==> src/rtl/slice_reassembler_pkg.sv <==
// Shared types and helpers for the slice reassembler.
// Imported by the top level and its sub-module.
package slice_reassembler_pkg;

   typedef enum logic [1:0] {
      COLLECT = 2'd0,
      HOLD    = 2'd1,
      DISCARD = 2'd2
   } state_e;

   // Number of slices that make up one word.
   function automatic int calc_n(input int ww, input int sw);
      return ww / sw;
   endfunction

   // Slice index width, never narrower than one bit.
   function automatic int idx_width(input int n);
      return (n <= 2) ? 1 : $clog2(n);
   endfunction

endpackage

==> src/rtl/slice_reassembler_sat_counter.sv <==
// Saturating up-counter used for the framing-error tally.
// Holds at all-ones instead of wrapping.
module sat_counter #(
   parameter int WIDTH = 8
) (
   input  logic             clk,
   input  logic             reset,
   input  logic             inc,
   output logic [WIDTH-1:0] count
);

   logic [WIDTH-1:0] count_q;
   logic [WIDTH-1:0] count_d;

   // Next count: step on inc unless already saturated.
   always_comb begin
      count_d = count_q;
      if (inc && (count_q != {WIDTH{1'b1}})) begin
         count_d = count_q + 1'b1;
      end
   end

   // Count register with synchronous clear.
   always_ff @(posedge clk) begin
      if (reset) begin
         count_q <= '0;
      end else begin
         count_q <= count_d;
      end
   end

   assign count = count_q;

endmodule

==> src/rtl/slice_reassembler.sv <==
// Reassembles narrow link slices into wide words.
// Flags framing errors and resyncs on the next last-marker.
module slice_reassembler
   import slice_reassembler_pkg::*;
#(
   parameter int WORD_WIDTH      = 4,
   parameter int SLICE_WIDTH     = 2,
   parameter int ERR_COUNT_WIDTH = 8
) (
   input  logic                       clk,
   input  logic                       reset,
   input  logic                       in_valid,
   output logic                       in_ready,
   input  logic [SLICE_WIDTH-1:0]     in_slice,
   input  logic                       in_last,
   output logic                       out_valid,
   input  logic                       out_ready,
   output logic [WORD_WIDTH-1:0]      out_word,
   output logic                       err_pulse,
   output logic [ERR_COUNT_WIDTH-1:0] err_count
);

   localparam int N  = calc_n(WORD_WIDTH, SLICE_WIDTH);
   localparam int IW = idx_width(N);
   localparam int LW = WORD_WIDTH - SLICE_WIDTH;

   localparam logic [IW-1:0] LAST_IDX = IW'(N - 1);

   state_e                state_q;
   state_e                state_d;
   logic [IW-1:0]         idx_q;
   logic [IW-1:0]         idx_d;
   logic [WORD_WIDTH-1:0] shadow_q;
   logic [WORD_WIDTH-1:0] shadow_d;
   logic [WORD_WIDTH-1:0] out_word_q;
   logic [WORD_WIDTH-1:0] out_word_d;
   logic                  out_valid_q;
   logic                  out_valid_d;
   logic                  err_pulse_q;
   logic                  err_pulse_d;

   logic accept;
   logic take;

   // Ready depends only on state, reset and consumer readiness.
   always_comb begin
      in_ready = 1'b0;
      if (!reset) begin
         in_ready = (state_q == HOLD) ? out_ready : 1'b1;
      end
   end

   assign accept = in_valid && in_ready;

   // Next-state, assembly and framing-error detection.
   always_comb begin
      state_d     = state_q;
      idx_d       = idx_q;
      shadow_d    = shadow_q;
      out_word_d  = out_word_q;
      out_valid_d = out_valid_q;
      err_pulse_d = 1'b0;
      take        = 1'b0;

      unique case (state_q)
         COLLECT: begin
            take = accept;
         end
         HOLD: begin
            if (out_ready) begin
               out_valid_d = 1'b0;
               state_d     = COLLECT;
               take        = accept;
            end
         end
         DISCARD: begin
            if (accept && in_last) begin
               state_d = COLLECT;
               idx_d   = '0;
            end
         end
         default: begin
            state_d = COLLECT;
            idx_d   = '0;
         end
      endcase

      // A slice taken from HOLD always lands at index 0.
      if (take) begin
         if (idx_q == LAST_IDX) begin
            idx_d = '0;
            if (in_last) begin
               out_word_d  = {in_slice, shadow_q[LW-1:0]};
               out_valid_d = 1'b1;
               state_d     = HOLD;
            end else begin
               err_pulse_d = 1'b1;
               state_d     = DISCARD;
            end
         end else if (in_last) begin
            err_pulse_d = 1'b1;
            idx_d       = '0;
            state_d     = COLLECT;
         end else begin
            for (int i = 0; i < N; i++) begin
               if (idx_q == IW'(i)) begin
                  shadow_d[i*SLICE_WIDTH +: SLICE_WIDTH] = in_slice;
               end
            end
            idx_d = idx_q + 1'b1;
         end
      end
   end

   // State and datapath registers with synchronous reset.
   always_ff @(posedge clk) begin
      if (reset) begin
         state_q     <= COLLECT;
         idx_q       <= '0;
         shadow_q    <= '0;
         out_word_q  <= '0;
         out_valid_q <= 1'b0;
         err_pulse_q <= 1'b0;
      end else begin
         state_q     <= state_d;
         idx_q       <= idx_d;
         shadow_q    <= shadow_d;
         out_word_q  <= out_word_d;
         out_valid_q <= out_valid_d;
         err_pulse_q <= err_pulse_d;
      end
   end

   sat_counter #(
      .WIDTH (ERR_COUNT_WIDTH)
   ) u_err_cnt (
      .clk   (clk),
      .reset (reset),
      .inc   (err_pulse_d),
      .count (err_count)
   );

   assign out_valid = out_valid_q;
   assign out_word  = out_word_q;
   assign err_pulse = err_pulse_q;

endmodule

==> config.mk <==
export PLATFORM = ihp-sg13g2
export DESIGN_NAME = slice_reassembler
export DESIGN_NICKNAME = d
export VERILOG_FILES = /design/src/rtl/slice_reassembler_pkg.sv /design/src/rtl/slice_reassembler_sat_counter.sv /design/src/rtl/slice_reassembler.sv
export SDC_FILE = /design/constraint.sdc
export NUM_CORES = 1
export LEC_CHECK = 0
export BUFFER_PORTS_ARGS = -buffer_cell sg13g2_buf_2
export CORE_MARGIN = 20
export CORE_UTILIZATION = 40
export CTS_CLUSTER_SIZE = 5
export DETAILED_ROUTE_END_ITERATION = 16
export GPL_TIMING_DRIVEN = 0
export PLACE_DENSITY = 0.72
export SLEW_MARGIN = 20
export SYNTH_ARGS = -nofsm -noshare
export SYNTH_HDL_FRONTEND = slang
export SYNTH_SLANG_ARGS = --single-unit
==> constraint.sdc <==
create_clock -name clk -period 1.2 [get_ports clk]
set_clock_uncertainty 0.1 [all_clocks]
set_input_delay 0.18 -clock clk [delete_from_list [all_inputs] [get_ports clk]]
set_output_delay 0.18 -clock clk [all_outputs]
set_load 0.01 [all_outputs]
* Word level (Yosys, flattened, before mapping)
Cells that the tools add are included.
Cells by class: add/subtract/negate cells 2, equal/unequal tests 5, muxes and demuxes 25, bitwise logic cells 2, reductions and logical operators 8
Operators with widths (count):
- $mux W1 | 16
- $mux W2 | 6
- $add A8 B1 Y8 const B | 1
- $ne A8 B8 Y1 const B | 1
- $pmux W2 S3 | 1
- $reduce_and A3 Y1 | 2
- $pmux W1 S2 | 2
- $logic_and A1 B1 Y1 | 3
- $ne A3 B3 Y1 const B | 1
- $eq A2 B1 Y1 const B | 1
- $eq A2 B2 Y1 const B | 1
- $logic_not A2 Y1 | 1
- $ne A2 B1 Y1 const B | 1
- $not A1 Y1 | 2
- $reduce_and A2 Y1 | 1
- $reduce_or A2 Y1 | 1
- $add A1 B1 Y1 const B | 1
Word-level totals: bits in registers 19, bits of input ports 7, word-level logic and storage cells 49

* Depth between registers and ports, before layout
Gate-level depths: netlist of run 1.
depth in word-level cells 10, depth in mapped cells 5, depth with buffers taken out 4

* Modules after synthesis
A second synthesis of run 1 with hierarchy kept.
Unflattened totals: cell total of the unflattened synthesis 102, area, all modules 1821.7 µm²
Modules (own cells, without submodules):
- slice_reassembler | instances 1, cells an instance 58, area an instance 1052.4 µm², sequential area each 538.9 µm²
- sat_counter | instances 1, cells an instance 44, area an instance 769.3 µm², sequential area each 391.9 µm²

* Worst setup path after synthesis of run 1
OpenSTA, ideal clock, no wires.
path kind input to register, start in reset, end reg u_err_cnt.count_q[6] (netlist: u_err_cnt.count[6]), library setup time 0.118 ns, data arrival time 0.869 ns, path slack 0.113 ns, cell stages on the path 5, path buffers 1, cell sequence nand2b_2 > nor4_2 > buf_8 > nand4_1 > mux2_1
Between the ends: word-level cells in the longest chain between the ends 6
Ends and longest elaborated chain:
- start: declaration | line slice_reassembler.sv:11 | input logic reset,
- $mux W1 | line slice_reassembler.sv:48 | if (!reset) begin
- $logic_and A1 B1 Y1 | line slice_reassembler.sv:53 | assign accept = in_valid && in_ready;
- $mux W1 | line slice_reassembler.sv:70 | if (out_ready) begin
- $pmux W1 S2 | line slice_reassembler.sv:65 | unique case (state_q)
- $mux W1 | line slice_reassembler.sv:89 | if (take) begin
- $logic_and A1 B1 Y1 | line slice_reassembler_sat_counter.sv:18 | if (inc && (count_q != {WIDTH{1'b1}})) begin
- end signal: assignment | line slice_reassembler_sat_counter.sv:28 | count_q <= count_d;
- end: declaration | line slice_reassembler_sat_counter.sv:12 | logic [WIDTH-1:0] count_q;
Several ways; a longest one is shown, not always the timed one. A chain may end at the register's enable or synchronous reset.

* Worst setup path in the final report of run 1
start reg idx_q, end reg u_err_cnt.count_q[0] (netlist: u_err_cnt.count[0])
Between the ends: word-level cells in the longest chain between the ends 3
Ends and longest elaborated chain:
- start: declaration | line slice_reassembler.sv:31 | logic [IW-1:0] idx_q;
- start signal: assignment | line slice_reassembler.sv:126 | idx_q <= idx_d;
- $mux W1 | line slice_reassembler.sv:90 | if (idx_q == LAST_IDX) begin
- $mux W1 | line slice_reassembler.sv:89
- $logic_and A1 B1 Y1 | line slice_reassembler_sat_counter.sv:18
No other way between the ends.

==> run summary, run 1 <==
CP Max Fanout -> 3
Number of global-route vias before repair -> 878
Drt wl/cell -> 20.0 um
Fin crit period -> 1.18 ns
Final Cycle Share -> 98.3%
Max-fanout violation count -> 0
Number of synthesis warnings -> 1
FF-to-FF path depth -> 6
Ys flop type -> dfrbpq_1
Root Buffer -> buf_2
Non-Filler Instances -> 162
Unrepaired setup endpoints after global routing -> yes
# DRC -> 0
GRT busiest layer -> Metal2
Setup CP Type -> flip-flop to flip-flop
Via/cell ratio -> 5.28
CTS Buffer Depth -> 2
Mapped Area -> 1780 sq um
# setup viols final -> 0
Fin. Hold Viols -> 0
Vias -> 855
Core area -> 4010 sq um
PwrDens -> 526 nW/um^2
Synth Register Bits -> 19
FF-to-FF Start -> idx_q
Reg2reg setup slack -> 0.02 ns
Die X -> 107 um
Synth cell types -> 26
Critical Path AT -> 1.16 ns
Global route total overflow -> 0
Dpl hpwl -> 2.45 mm
Tap cells -> 0
Fin util -> 57.4%
Status -> completed
Post-DRT Antenna Nets -> 0
Synth top area cells -> dfrbpq_1 (52%), a21oi_1 (7.6%), nand2_1 (4.1%)
Area share of the largest cell type after synthesis -> 52.2%
TritonCTS Buffers -> 5
Layout area overhead -> 29.1%
Nets -> 170
Syn avg cell area -> 16.8 sq um
Hold Path Depth -> 3
Lkg Pwr -> 0.115 uW
Slew headroom -> 91.9%
Die Ht -> 107 um
Cell taking the most area after synthesis -> dfrbpq_1
Crit path capture type -> flip-flop
Iter 0 DRT Violations -> 88
Area occupied by multi-input gates -> 775 sq um
First-pass GRT wire length -> 5.18 mm
Seq/Total Area, Yosys -> 52.2%
R2r endpoint -> u_err_cnt.count[0]
Max-cap check violation count -> 0
Drt pass-1 iters -> 4
N_diodes -> 0
Clk slew on worst S/H paths -> 0.06 ns
Worst setup path startpoint -> idx_q
Maximum VDD drop -> 3.95 mV
WL final -> 3.23 mm
Metal3 Resource Use GR -> 6.19%
Layout cell share with drive strength beyond 1 -> 24.7%
Hold path endpoint -> out_word[2]
Worst skew pair latency -> 0.20 ns
Synth top cells by count -> dfrbpq_1 (19), a21oi_1 (15), nand2_1 (10), nor2_1 (8)
Fin Hold WS -> 0.0532 ns
Post-Syn Instances -> 106
Worst setup SP type -> flip-flop
GR Util Metal2 -> 12.0%
F_max -> 0.847 GHz
Hold wc startpoint -> in_slice[0]
Placed insts -> 149
Max-slew violation count -> 0
Largest net degree at the start of global routing -> 9
Boundary Pins -> 22
Worst min path class -> input port to flip-flop
Tot GR Track Use -> 4.36%
Storage element area -> 934 sq um
H-tree depth -> 2
Row count -> 16
Fillers -> 234
Metal4 usage in global routing -> 0%
Most frequent cell after synthesis -> dfrbpq_1
Critical Path RT -> 1.18 ns
CTS tree -> built
PortBufs -> 21
CTS Sinks -> 19
Total die area -> 11400 sq um
Gpl congestion -> 0.493
Initial antenna violation count -> 0
Worst slew pin tran -> 0.203 ns
Initial core utilization -> 44.5%
-- cells in the final DEF, fill, tap and decap left out, types with 3 or more instances in the layout --
cell	count
buf_2	27
tiehi	19
dfrbpq_1	17
a21oi_1	15
nand2_1	10
buf_1	9
inv_1	8
nor2_1	8
nand2b_1	7
and4_1	4
nor3_1	4
nor4_2	3
buf_8	3
mux2_1	3
nand3_1	3
-- logic make-up (layout without fill, tap and decap cells) --
kind of cell | count (synthesis) | in the layout | synth area share (%)
and+or+nand+nor | 51 | 51 | 27.9
AOI/OAI and AO/OA | 20 | 20 | 10.9
DFF | 19 | 19 | 52.2
buffers and inverters | 11 | 49 | 4.68
muxes | 3 | 3 | 3.06
other | 1 | 19 | 0.407
xor gates and xnor gates | 1 | 1 | 0.815
-- where the power goes --
group          switching (uW)  total [uW]  internal (uW)
sequential               8.19         880            872
clock                     143         228           85.5
combinational            51.6         101           49.5
-- worst max path at each step --
stage	slack [ns]	depth (start not counted)	endpoint
after global placement	-0.05	6	u_err_cnt.count[6]
after global routing	-0.03	6	u_err_cnt.count[0]
after detailed placement	-0.21	7	u_err_cnt.count[6]
final	0.02	6	u_err_cnt.count[0]
after CTS	0.01	6	u_err_cnt.count[6]
after floorplan	0.11	5	u_err_cnt.count[6]
-- timing repair --
| item | CTS | global route |
|---|---|---|
| pin swaps | 2 | 1 |
| resized for setup | 8 | 6 |
| hold buffers | 0 | 0 |
| setup buffers | 4 | 4 |
| endpoints found under the setup margin | 6 | 8 |
-- critical path, cell delays in order (launching register included) --
cell	delay (ns)
dfrbpq_2	0.20
xnor2_1	0.10
nor4_2	0.18
buf_1	0.11
buf_1	0.07
nor2b_2	0.12
mux2_1	0.17
-- per-layer routing --
metal   wire (um)  up-vias  share of wire (%)
Metal5          0        -                  0
Metal3       1310       12                 41
Metal4         42        0                1.3
Metal2       1880      366                 58
Metal1          -      477                  -
-- registers in the layout, indices dropped and copies added (netlist names) --
name	flops
u_err_cnt.count	8
out_word	4
idx_q	1
state_q	2
shadow_q	2
err_pulse	1
out_valid	1
-- layout make-up --
cell class / instances / share of cell area (%)
flip-flops and latches: 19 / 40.6
clock inverters: 1 / 0.237
repair buffers: 32 / 13.9
clock buffers: 5 / 1.97
plain buffers: 4 / 1.97
inverters: 7 / 1.66
tie cells: 19 / 5.99
multi-input cells: 75 / 33.7
-- through the flow --
step	TNS (ns)	setup slack (ns)	power (uW)	area, sq um
after floorplan	0	0.113	946	1910
after global placement	-0.162	-0.0518	973	2100
after detailed placement	-0.861	-0.215	979	2130
after CTS	0	0.0125	1210	2240
after global routing	-0.0704	-0.0305	1250	2300
final	0	0.0199	1210	2300
Power figures use the tool's default switching activity.
==> run 2, diff against run 1 <==
--- a/config.mk
+++ b/config.mk
@@ -6,12 +6,13 @@
 export NUM_CORES = 1
 export LEC_CHECK = 0
 export BUFFER_PORTS_ARGS = -buffer_cell sg13g2_buf_2
-export CORE_MARGIN = 20
-export CORE_UTILIZATION = 40
+export CORE_MARGIN = 25
+export CORE_UTILIZATION = 45
 export CTS_CLUSTER_SIZE = 5
 export DETAILED_ROUTE_END_ITERATION = 16
 export GPL_TIMING_DRIVEN = 0
-export PLACE_DENSITY = 0.72
+export PLACE_DENSITY = 0.78
+export REMOVE_ABC_BUFFERS = 1
 export SLEW_MARGIN = 20
 export SYNTH_ARGS = -nofsm -noshare
 export SYNTH_HDL_FRONTEND = slang
==> run summary, run 2 (synthesized netlist as in run 1, its figures left out) <==
Status -> completed (unchanged)
Number of global-route vias before repair -> 863 (was 878)
CTS Sinks -> 19 (unchanged)
CP Max Fanout -> 8 (was 3)
Crit path capture type -> flip-flop (unchanged)
Clk slew on worst S/H paths -> 0.06 ns (about the same)
Commonest cells after routing, fill and taps aside -> buf_2 (29), tiehi (19), dfrbpq_1 (17) (was buf_2 (27), tiehi (19), dfrbpq_1 (17))
N_diodes -> 0 (unchanged)
Fin crit period -> 1.17 ns (was 1.18 ns)
Max-fanout violation count -> 0 (unchanged)
Reg2reg setup slack -> 0.03 ns (was 0.02 ns)
Metal3 Resource Use GR -> 5.55% (was 6.19%)
FF-to-FF Start -> state_q[0] (was idx_q)
DR WL Metal4 -> 100 um (was 42 um)
Worst skew pair latency -> 0.18 ns (was 0.20 ns)
Layout cell share with drive strength beyond 1 -> 24.1% (was 24.7%)
Worst slew pin tran -> 0.182 ns (was 0.203 ns)
Hold path endpoint -> u_err_cnt.count[5] (was out_word[2])
WL final -> 3.54 mm (was 3.23 mm)
Row count -> 16 (unchanged)
R2r endpoint -> u_err_cnt.count[0] (unchanged)
Fin. Hold Viols -> 0 (unchanged)
Critical Path RT -> 1.17 ns (was 1.18 ns)
Drt pass-1 iters -> 4 (unchanged)
Max reg flops -> 8 (unchanged)
H-tree depth -> 2 (unchanged)
Crit path cell chain -> buf_2 -> buf_4 -> nand2b_2 -> nor4_2 -> buf_2 -> nor2b_2 -> mux2_1 (was xnor2_1 -> nor4_2 -> buf_1 -> buf_1 -> nor2b_2 -> mux2_1)
TritonCTS Buffers -> 5 (unchanged)
Max-slew violation count -> 0 (unchanged)
Slew headroom -> 92.8% (was 91.9%)
Core area -> 3770 sq um (was 4010 sq um)
Worst min path class -> input port to flip-flop (unchanged)
F_max -> 0.853 GHz (was 0.847 GHz)
# setup viols final -> 0 (unchanged)
Delay-heaviest family, CP -> simple AND/OR/NAND/NOR gates (unchanged)
GR Util Metal2 -> 10.7% (was 12.0%)
FF-to-FF path depth -> 5 (was 6)
Nets -> 174 (was 170)
Via/cell ratio -> 5.40 (was 5.28)
Dpl hpwl -> 2.59 mm (was 2.45 mm)
Maximum VDD drop -> 3.46 mV (was 3.95 mV)
GRT busiest layer -> Metal2 (unchanged)
Final WS setup -> 0.0273 ns (was 0.0199 ns)
Fin util -> 60.6% (was 57.4%)
Lkg Pwr -> 0.101 uW (was 0.115 uW)
Placed insts -> 147 (was 149)
PwrDens -> 519 nW/um^2 (was 526 nW/um^2)
Unrepaired setup endpoints after global routing -> yes (unchanged)
Final Cycle Share -> 97.7% (was 98.3%)
Vias -> 896 (was 855)
Gpl congestion -> 0.497 (was 0.493)
Tot GR Track Use -> 3.91% (was 4.36%)
Global route total overflow -> 0 (unchanged)
Metal2 wire length -> 2.01 mm (was 1.88 mm)
Iter 0 DRT Violations -> 51 (was 88)
CTS Buffer Depth -> 2 (unchanged)
CP peak stage delay -> 0.18 ns (was 0.20 ns)
Die Ht -> 113 um (was 107 um)
PortBufs -> 21 (unchanged)
Slowest stage cell, crit path -> mux2_1 (was dfrbpq_2)
Metal3 wire length -> 1.43 mm (was 1.31 mm)
Setup CP Type -> input port to flip-flop (was flip-flop to flip-flop)
Most common cell after layout, fill and taps aside -> buf_2 (unchanged)
Root Buffer -> buf_2 (unchanged)
Drt wl/cell -> 21.3 um (was 20.0 um)
Largest net degree at the start of global routing -> 9 (unchanged)
# DRC -> 0 (unchanged)
Total die area -> 12800 sq um (was 11400 sq um)
CP Buf/Inv Count -> 3 (was 2)
Fin Hold WS -> 0.0615 ns (was 0.0532 ns)
Non-Filler Instances -> 166 (was 162)
Metal4 usage in global routing -> 0% (unchanged)
Top cell by count, worst path -> buf_2 (was buf_1)
Initial core utilization -> 47.2% (was 44.5%)
CTS tree -> built (unchanged)
First-pass GRT wire length -> 5.44 mm (was 5.18 mm)
Hold wc startpoint -> reset (was in_slice[0])
Hold Buf Count CTS -> 0 (unchanged)
Place WS -> -0.515 ns (was -0.215 ns)
Max-cap check violation count -> 0 (unchanged)
Worst setup SP type -> input port (was flip-flop)
Layout area overhead -> 28.3% (was 29.1%)
Critical Path AT -> 1.14 ns (was 1.16 ns)
Tap cells -> 0 (unchanged)
Boundary Pins -> 22 (unchanged)
Hold Path Depth -> 2 (was 3)
Final Total Pwr -> 1190 uW (was 1210 uW)
Number of cells on the critical path -> 7 (was 6)
Die X -> 113 um (was 107 um)
Post-DRT Antenna Nets -> 0 (unchanged)
Initial antenna violation count -> 0 (unchanged)
## run 2: cell count changes in the layout (fill, tap and decap cells not counted), sizes merged
cell	previous run	this run
buf	41	45
## run 2: repair_timing
| action | CTS | global route |
|---|---|---|
| resized for setup | 5 | 5 |
| setup buffers | 7 | 7 |
| pin swaps | 3 | 2 |
| endpoints found under the setup margin | 15 | 12 |
## run 2: metal layers
| metal | share of wire [%] | vias to the layer above |
|---|---|---|
| Metal1 | - | 485 |
| Metal2 | 57 | 389 |
| Metal3 | 40 | 22 |
| Metal4 | 2.8 | 0 |
| Metal5 | 0 | - |
## run 2: power by group
group,switching [uW],internal (uW),total [uW]
combinational,52.0,39.8,91.8
clock,128,85.4,214
sequential,9.10,873,882
## run 2: worst max path at each step
stage / start / end / slack [ns]
final: reset / u_err_cnt.count[0] / 0.03
after global routing: state_q[0] / u_err_cnt.count[0] / -0.03
after CTS: reset / u_err_cnt.count[0] / 0.002
after detailed placement: reset / u_err_cnt.count[0] / -0.51
after global placement: reset / u_err_cnt.count[0] / -0.40
after floorplan: reset / u_err_cnt.count[0] / -0.005
## run 2: layout make-up
cell class	instances	area [sq um]
inverter	7	38.1
clock inverter	1	5.44
tie	19	138
multi-input combinational	75	784
clock buffer	5	45.4
fill	205	1490
sequential	19	934
timing repair buffer	40	341
## run 2: per-stage QoR
stage / setup TNS, ns / cell area [sq um]
2_1_floorplan: -0.00527 / 1870
3_3_place_gp: -3.55 / 2060
3_5_place_dp: -4.89 / 2100
4_1_cts: 0 / 2220
5_1_grt: -0.0623 / 2290
6_report: 0 / 2290
==> run 3, diff against run 2 <==
--- a/config.mk
+++ b/config.mk
@@ -6,12 +6,12 @@
 export NUM_CORES = 1
 export LEC_CHECK = 0
 export BUFFER_PORTS_ARGS = -buffer_cell sg13g2_buf_2
-export CORE_MARGIN = 25
-export CORE_UTILIZATION = 45
+export CORE_AREA = 25 25 88 91
 export CTS_CLUSTER_SIZE = 5
 export DETAILED_ROUTE_END_ITERATION = 16
+export DIE_AREA = 0 0 113 116
 export GPL_TIMING_DRIVEN = 0
-export PLACE_DENSITY = 0.78
+export PLACE_DENSITY = 0.79
 export REMOVE_ABC_BUFFERS = 1
 export SLEW_MARGIN = 20
 export SYNTH_ARGS = -nofsm -noshare
==> run summary, run 3 (synthesized netlist as in run 1, its figures left out) <==
Status -> completed (unchanged)
CTS Sinks -> 19 (unchanged)
Row count -> 17 (was 16)
Via/cell ratio -> 5.43 (was 5.40)
Vias -> 869 (was 896)
Fin util -> 55.3% (was 60.6%)
Fillers -> 237 (was 205)
Fin crit period -> 1.14 ns (was 1.17 ns)
Maximum VDD drop -> 4.87 mV (was 3.46 mV)
Die X -> 113 um (about the same)
Core area -> 4010 sq um (was 3770 sq um)
Initial core utilization -> 44.4% (was 47.2%)
TritonCTS Buffers -> 5 (unchanged)
Worst setup SP type -> flip-flop (was input port)
Most common cell after layout, fill and taps aside -> buf_2 (unchanged)
Max reg flops -> 8 (unchanged)
Hold Path Depth -> 2 (unchanged)
CP Max Fanout -> 7 (was 8)
Root Buffer -> buf_2 (unchanged)
PortBufs -> 21 (unchanged)
Drt wl/cell -> 20.6 um (was 21.3 um)
Lkg Pwr -> 0.118 uW (was 0.101 uW)
Crit path capture -> u_err_cnt.count[0] (unchanged)
Critical Path AT -> 1.12 ns (was 1.14 ns)
Global route total overflow -> 0 (unchanged)
Layout cell share with drive strength beyond 1 -> 21.9% (was 24.1%)
Largest net degree at the start of global routing -> 9 (unchanged)
Dpl hpwl -> 2.62 mm (was 2.59 mm)
First-pass GRT wire length -> 5.28 mm (was 5.44 mm)
Max-fanout violation count -> 0 (unchanged)
Die Ht -> 116 um (was 113 um)
Drt pass-1 iters -> 4 (unchanged)
# setup viols final -> 0 (unchanged)
Nets -> 168 (was 174)
Unrepaired setup endpoints after global routing -> yes (unchanged)
Setup TNS -> 0 ns (unchanged)
Non-Filler Instances -> 160 (was 166)
Number of global-route vias before repair -> 838 (was 863)
CTS Buffer Depth -> 2 (unchanged)
Final WS setup -> 0.0588 ns (was 0.0273 ns)
FF-to-FF path depth -> 5 (unchanged)
Commonest cells after routing, fill and taps aside -> buf_2 (28), tiehi (19), dfrbpq_1 (18) (was buf_2 (29), tiehi (19), dfrbpq_1 (17))
Slew headroom -> 86.0% (was 92.8%)
Worst skew pair latency -> 0.19 ns (was 0.18 ns)
H-tree depth -> 2 (unchanged)
PwrDens -> 536 nW/um^2 (was 519 nW/um^2)
Total die area -> 13100 sq um (was 12800 sq um)
Placed insts -> 147 (unchanged)
FF-to-FF Start -> state_q[0] (unchanged)
Hold wc startpoint -> reset (unchanged)
Final instance area -> 2220 sq um (was 2290 sq um)
Setup CP Type -> flip-flop to flip-flop (was input port to flip-flop)
Worst slew pin tran -> 0.351 ns (was 0.182 ns)
Fin. Hold Viols -> 0 (unchanged)
R2r endpoint -> u_err_cnt.count[0] (unchanged)
F_max -> 0.876 GHz (was 0.853 GHz)
Worst min path class -> input port to flip-flop (unchanged)
CTS tree -> built (unchanged)
Reg2reg setup slack -> 0.06 ns (was 0.03 ns)
Tot GR Track Use -> 3.74% (was 3.91%)
Crit path capture type -> flip-flop (unchanged)
Area occupied by multi-input gates -> 764 sq um (was 784 sq um)
Initial antenna violation count -> 0 (unchanged)
Iter 0 DRT Violations -> 70 (was 51)
Gpl congestion -> 0.504 (was 0.497)
DP Area -> 2100 sq um (unchanged)
Clk slew on worst S/H paths -> 0.06 ns (about the same)
# DRC -> 0 (unchanged)
Max-slew violation count -> 0 (unchanged)
Place WS -> -0.533 ns (was -0.515 ns)
Tap cells -> 0 (unchanged)
Boundary Pins -> 22 (unchanged)
WL final -> 3.30 mm (was 3.54 mm)
Layout area overhead -> 24.5% (was 28.3%)
Critical Path RT -> 1.18 ns (was 1.17 ns)
Max-cap check violation count -> 0 (unchanged)
Worst setup path startpoint -> state_q[0] (was reset)
N_diodes -> 0 (unchanged)
Post-DRT Antenna Nets -> 0 (unchanged)
Storage element area -> 933 sq um (was 934 sq um)
Final Cycle Share -> 95.1% (was 97.7%)
[run 3: how the worst min path moves through the flow]
stage	to	slack (ns)
global placement	out_word[0]	0.18
global route	out_word[3]	0.03
floorplan	idx_q	0.13
finish	u_err_cnt.count[3]	0.04
detailed placement	out_word[0]	0.18
CTS	out_word[3]	0.04
[run 3: per-stage QoR]
stage          hold slack, ns  total power, uW
6_report               0.0424             1190
5_1_grt                0.0307             1240
4_1_cts                0.0406             1200
3_5_place_dp            0.183              973
3_3_place_gp            0.185              967
2_1_floorplan           0.133              937
[run 3: worst max-delay path: stages, from the launching register on]
cell and delay [ns]:
dfrbpq_2 0.20, nor2b_2 0.12, nor4_2 0.16, buf_2 0.14
nor2b_2 0.14, mux2_1 0.18
[run 3: what timing repair did]
item | in CTS | in global routing
setup buffers | 6 | 2
setup endpoints to repair | 14 | 15
hold buffers | 0 | 0
resized for setup | 4 | 2
endpoints found under the hold margin | 0 | 0
pin swaps | 2 | 2
[run 3: cell type report]
| cell class | instances | area share (%) |
|---|---|---|
| multi-input combinational | 75 | 34.4 |
| tie | 19 | 6.21 |
| inverter | 7 | 1.72 |
| clock inverter | 1 | 0.245 |
| timing repair buffer | 34 | 13.3 |
| clock buffer | 5 | 2.04 |
| sequential | 19 | 42.0 |
[run 3: power by group]
part	internal [uW]	switching, uW
logic	38.3	48.7
clock network	85.3	135
registers	872	8.70
total	996	193
[run 3: layer usage]
metal | global-route usage, % | wire length (um) | part of all wire [%] | vias up
Metal1 | - | - | - | 473
Metal3 | 5.99 | 1490 | 45 | 33
Metal2 | 8.83 | 1650 | 50 | 363
Metal5 | 0 | 0 | 0 | -
Metal4 | 0.457 | 162 | 4.9 | 0
